===== config.mk =====
export PLATFORM = asap7
export DESIGN_NAME = tensor_quantizer
export DESIGN_NICKNAME = d
export VERILOG_FILES = /design/src/rtl/tensor_quantizer.sv
export SDC_FILE = /design/constraint.sdc
export NUM_CORES = 2
export LEC_CHECK = 0
export ABC_CLOCK_PERIOD_IN_PS = 1860
export BUFFER_PORTS_ARGS = -buffer_cell BUFx2_ASAP7_75t_R
export CORE_MARGIN = 1
export CORE_UTILIZATION = 30
export CORNER = WC
export CTS_BUF_LIST = BUFx4_ASAP7_75t_R BUFx8_ASAP7_75t_R
export CTS_CLUSTER_DIAMETER = 50
export CTS_CLUSTER_SIZE = 24
export DETAILED_ROUTE_END_ITERATION = 8
export GPL_TIMING_DRIVEN = 0
export PLACE_DENSITY = 0.54
export RECOVER_POWER = 50
export SYNTH_ARGS = -nofsm -noshare
export SYNTH_HDL_FRONTEND = slang
export SYNTH_SLANG_ARGS = --single-unit

===== constraint.sdc =====
# times in ps, capacitances in fF
create_clock -name clk -period 1860 [get_ports clk]
set_input_delay 372 -clock clk [delete_from_list [all_inputs] [get_ports clk]]
set_output_delay 372 -clock clk [all_outputs]
set_load 1 [all_outputs]

===== src/rtl/tensor_quantizer.sv =====
// tensor_quantizer: streaming int32 -> int8 quantizer that fetches 127/max_abs from the scale calculator
module tensor_quantizer #(
    parameter int CNT_W     = 16,
    parameter int FRAC_BITS = 24
) (
    input  logic             clk,
    input  logic             reset_n,
    input  logic             cfg_start,
    input  logic [31:0]      cfg_max_abs,
    input  logic [CNT_W-1:0] cfg_num_elems,
    output logic             scale_start,
    output logic [31:0]      scale_max_abs,
    input  logic             scale_ready,
    input  logic [31:0]      reciprocal_scale,
    input  logic             in_valid,
    input  logic [31:0]      in_data,
    output logic             in_ready,
    output logic             out_valid,
    output logic [7:0]       out_data,
    input  logic             out_ready,
    output logic             busy,
    output logic             done
);
    typedef enum logic [2:0] {IDLE, REQ, WAIT, STREAM, DRAIN} state_t;
    state_t state;
    logic [31:0] recip_q;
    logic [CNT_W-1:0] num_q, cnt;
    logic s1_valid;
    logic signed [63:0] s1_prod, prod, rnd, r;
    logic stall, accept;
    logic [7:0] q;
    assign scale_start   = state == REQ;
    assign busy          = state != IDLE;
    // handshake, full-width product and round-half-up-then-saturate datapath
    always_comb begin
        stall    = out_valid && !out_ready;
        in_ready = state == STREAM && !stall;
        accept   = in_valid && in_ready;
        prod     = {{32{in_data[31]}}, in_data} * {32'b0, recip_q};
        rnd      = s1_prod + (64'sd1 <<< (FRAC_BITS - 1));
        r        = rnd >>> FRAC_BITS;
        q        = r > 64'sd127 ? 8'sd127 : r < -64'sd127 ? -8'sd127 : r[7:0];
    end
    // control FSM; done lands in the first cycle both pipeline stages are empty
    always_ff @(posedge clk or negedge reset_n) begin
        if (!reset_n) begin
            state         <= IDLE;
            scale_max_abs <= '0;
            num_q         <= '0;
            cnt           <= '0;
            recip_q       <= '0;
            done          <= 1'b0;
        end else begin
            done <= 1'b0;
            case (state)
                IDLE: if (cfg_start) begin
                    scale_max_abs <= cfg_max_abs;
                    num_q         <= cfg_num_elems;
                    cnt           <= '0;
                    state         <= REQ;
                end
                REQ: state <= WAIT;
                WAIT: if (scale_ready) begin
                    recip_q <= reciprocal_scale;
                    if (num_q == '0) begin
                        state <= IDLE;
                        done  <= 1'b1;
                    end else begin
                        state <= STREAM;
                    end
                end
                STREAM: if (accept) begin
                    cnt <= cnt + 1'b1;
                    if (cnt == num_q - 1'b1) state <= DRAIN;
                end
                DRAIN: if (!s1_valid && (!out_valid || out_ready)) begin
                    state <= IDLE;
                    done  <= 1'b1;
                end
                default: state <= IDLE;
            endcase
        end
    end
    // two-stage pipeline, frozen as a whole while the output is back-pressured
    always_ff @(posedge clk or negedge reset_n) begin
        if (!reset_n) begin
            s1_valid  <= 1'b0;
            s1_prod   <= '0;
            out_valid <= 1'b0;
            out_data  <= '0;
        end else if (!stall) begin
            s1_valid  <= accept;
            if (accept) s1_prod <= prod;
            out_valid <= s1_valid;
            if (s1_valid) out_data <= q;
        end
    end
endmodule


==> key figures <==
Run status
  – Status: finished, violations left
  – Violations in the final reports: slew limit, setup timing

Critical path
  – CP endpoint kind: flip-flop
  – WP depth: 31
  – FF-to-FF Start: recip_q[31]$_DFFE_PN0P_
  – Setup CP Type: input port to flip-flop
  – WP data required: 1927 ps
  – Worst path top cell family by delay: adder cells
  – Data arrival, critical path: 2039 ps
  – Crit path max fanout: 10
  – Slowest stage cell, crit path: FAx1
  – Max incr delay on CP: 150 ps
  – Reg2Reg Setup Slack: -64 ps
  – CP Launch Type: input port
  – Worst R2R End: s1_prod[62]$_DFFE_PN0P_
  – Cells on worst reg2reg path: 32
  – WP buf/inv: 11

Clock tree
  – Clk root buf: BUFx8
  – # clock sinks: 151
  – CTS Hold Bufs: 0
  – Clock Latency Late Sink: 103 ps
  – H-tree level count: 4
  – CTS tree: done
  – Total CTS buffers: 17
  – Max clock buf depth: 2
  – Worst-path clk slew: 27 ps

Job
  – Max Cap Viol: 0

STA
  – Setup TNS: -1477 ps
  – Final worst slack: -112 ps
  – RSZ-0062 raised after global routing: true
  – Final Hold Vio Count: 0
  – Min cycle time layout: 1972 ps
  – FMAX: 507 MHz
  – Rel. slew slack: -0.268
  – Final Cycle Share: 1.06
  – Worst-Margin Slew: 406 ps
  – Final setup skew: 14.1 ps
  – Final setup vio count: 27
  – Fin. max-slew vios: 156

Finish
  – Antenna cells: 0
  – Fill cells: 9699
  – Area grow syn2layout: 8.20%
  – Share of layout cells above drive strength 1: 0.355
  – Post-layout util: 0.327
  – Final #Nets: 6800

Die
  – Initial core utilization: 0.302
  – Chip width: 45.8 um
  – Die Ht: 45.8 um
  – I/O pin total: 163
  – Core ar.: 0.00190 sq mm
  – Die ar.: 0.00209 sq mm
  – Row Count: 161

Min path
  – Worst hold start: scale_max_abs[25]$_DFFE_PN0P_
  – WHS Path Cells: 2
  – Hold/Removal Path Class: flip-flop to flip-flop
  – WHS Endpoint: scale_max_abs[25]$_DFFE_PN0P_

Synthesis
  – Syn Inst Count: 5397
  – Mean post-synth cell area: 0.106 sq um
  – Yosys warns: 1
  – Area contributors post-synth: FAx1 (31%), AND2x2 (15%), INVx1 (13%)
  – Ys async rst share: 1.00
  – Yosys cell types: 36
  – Synth Register Bits: 151
  – Synth area leader: FAx1
  – Seq/Total Area, Yosys: 0.0997
  – Top FF cell, synth: DFFASRHQNx1
  – Synth top cells by count: INVx1 (1710), AND2x2 (998), FAx1 (880), BUFx2 (255), AO21x1 (192)
  – Synth Cell Area: 574 sq um
  – Synth top area share: 0.313
  – Cell with the most instances after synthesis: INVx1

Drt
  – Vias per cell: 6.89
  – DRT iter0 DRCs: 997
  – WL final: 17600 um
  – Drt wl/cell: 2.83 um
  – DR DRC count: 0
  – Pre-antenna DRT Iters: 6
  – Routed Antenna Nets: 0
  – Via count: 42800

GRT
  – M2 usage: 0.232
  – Gr busiest metal: M2
  – Vias in the first global route: 40000
  – Largest net degree at the start of global routing: 59
  – First-pass GRT wire length: 25400 um
  – M4 Resource Use GR: 0.0424
  – GRT Util Overall: 0.101
  – Total grt overflow: 0
  – M3 Use GR: 0.204

Place
  – Pre-CTS WS: -377 ps
  – DP Wirelength: 15100 um
  – Placer congestion estimate: 0.674
  – Port bufs: 153
==> metrics by stage <==
step,cells,cell area [sq um],hold WS (ps)
global route,6218,621,105
detailed placement,6105,605,102
floorplan,5547,581,97.4
CTS,6207,620,102
finish,6218,621,101
global placement,6103,604,102
==> tightest hold or removal path: stages, from the launching register on <==
cell and delay, ps:
DFFASRHQNx1 79, INVx1 15, AO21x1 32
==> sequential cells by signal, summed over array words and instances (netlist names) <==
signal         flops
cnt               16
done               1
num_q             16
out_data           8
out_valid          1
recip_q           32
s1_prod           41
s1_valid           1
scale_max_abs     32
state              3
==> cells by family (layout without fill, tap and decap cells) <==
logic type,count (synthesis),after routing,share of synthesized area
flops,151,151,0.0997
buf+inv,1965,2233,0.163
other cells,1,151,0.0000762
xor+xnor,331,331,0.0924
compound gates,352,352,0.0631
fa+ha+maj,943,943,0.327
simple gates,1654,1654,0.255
==> area by class of cell <==
class | instances | area [sq um] | area share
buffer | 245 | 21.4 | 0.0345
clock buffer | 19 | 3.18 | 0.00511
sequential | 151 | 57.2 | 0.0921
multi-input combinational | 3280 | 424 | 0.683
tie | 151 | 6.60 | 0.0106
clock inverter | 13 | 2.22 | 0.00357
tap | 403 | 11.8 | 0.0189
timing repair buffer | 246 | 19.7 | 0.0316
inverter | 1710 | 74.9 | 0.120
==> layer usage <==
| metal | vias up | routed length (um) |
|---|---|---|
| M1 | 14000 | - |
| M3 | 2950 | 8530 |
| M7 | - | 7 |
| M6 | 4 | 6 |
| M4 | 213 | 2620 |
| M2 | 25600 | 6040 |
| M5 | 10 | 391 |
==> layout by cell type, fill, tap and decap left out, drive strengths merged, types with 11 or more instances in the layout <==
| master | n |
|---|---|
| XNOR2 | 189 |
| OR4 | 20 |
| INV | 1719 |
| MAJ | 63 |
| AOI21 | 25 |
| DFFASRHQN | 151 |
| AND4 | 32 |
| TIEHI | 151 |
| OA211 | 21 |
| OR2 | 62 |
| XOR2 | 142 |
| OAI21 | 26 |
| AO32 | 11 |
| NOR2 | 153 |
| FA | 880 |
| OA21 | 43 |
| NAND2 | 165 |
| OR3 | 79 |
| AND3 | 122 |
| AND2 | 998 |
| AO21 | 192 |
| BUF | 510 |
| AO221 | 15 |
==> worst max-delay path by stage <==
stage                                          to         from  slack (ps)
after floorplan           s1_prod[62]$_DFFE_PN0P_  in_data[23]          17
after global placement    s1_prod[56]$_DFFE_PN0P_   in_data[3]        -366
after detailed placement  s1_prod[56]$_DFFE_PN0P_   in_data[3]        -377
after CTS                 s1_prod[62]$_DFFE_PN0P_   in_data[4]         -86
after global routing      s1_prod[62]$_DFFE_PN0P_   in_data[4]        -155
final                     s1_prod[62]$_DFFE_PN0P_  in_data[15]        -112
==> repair_timing <==
action                     4_1_cts  5_1_grt
pin swaps                       86       49
setup endpoints to repair       40       34
resized for setup              177       35
setup buffers                   79       14
Power is left out: the tool's default activity adds up to more than one toggle a clock period on the data nets, which glitch-free logic cannot reach.
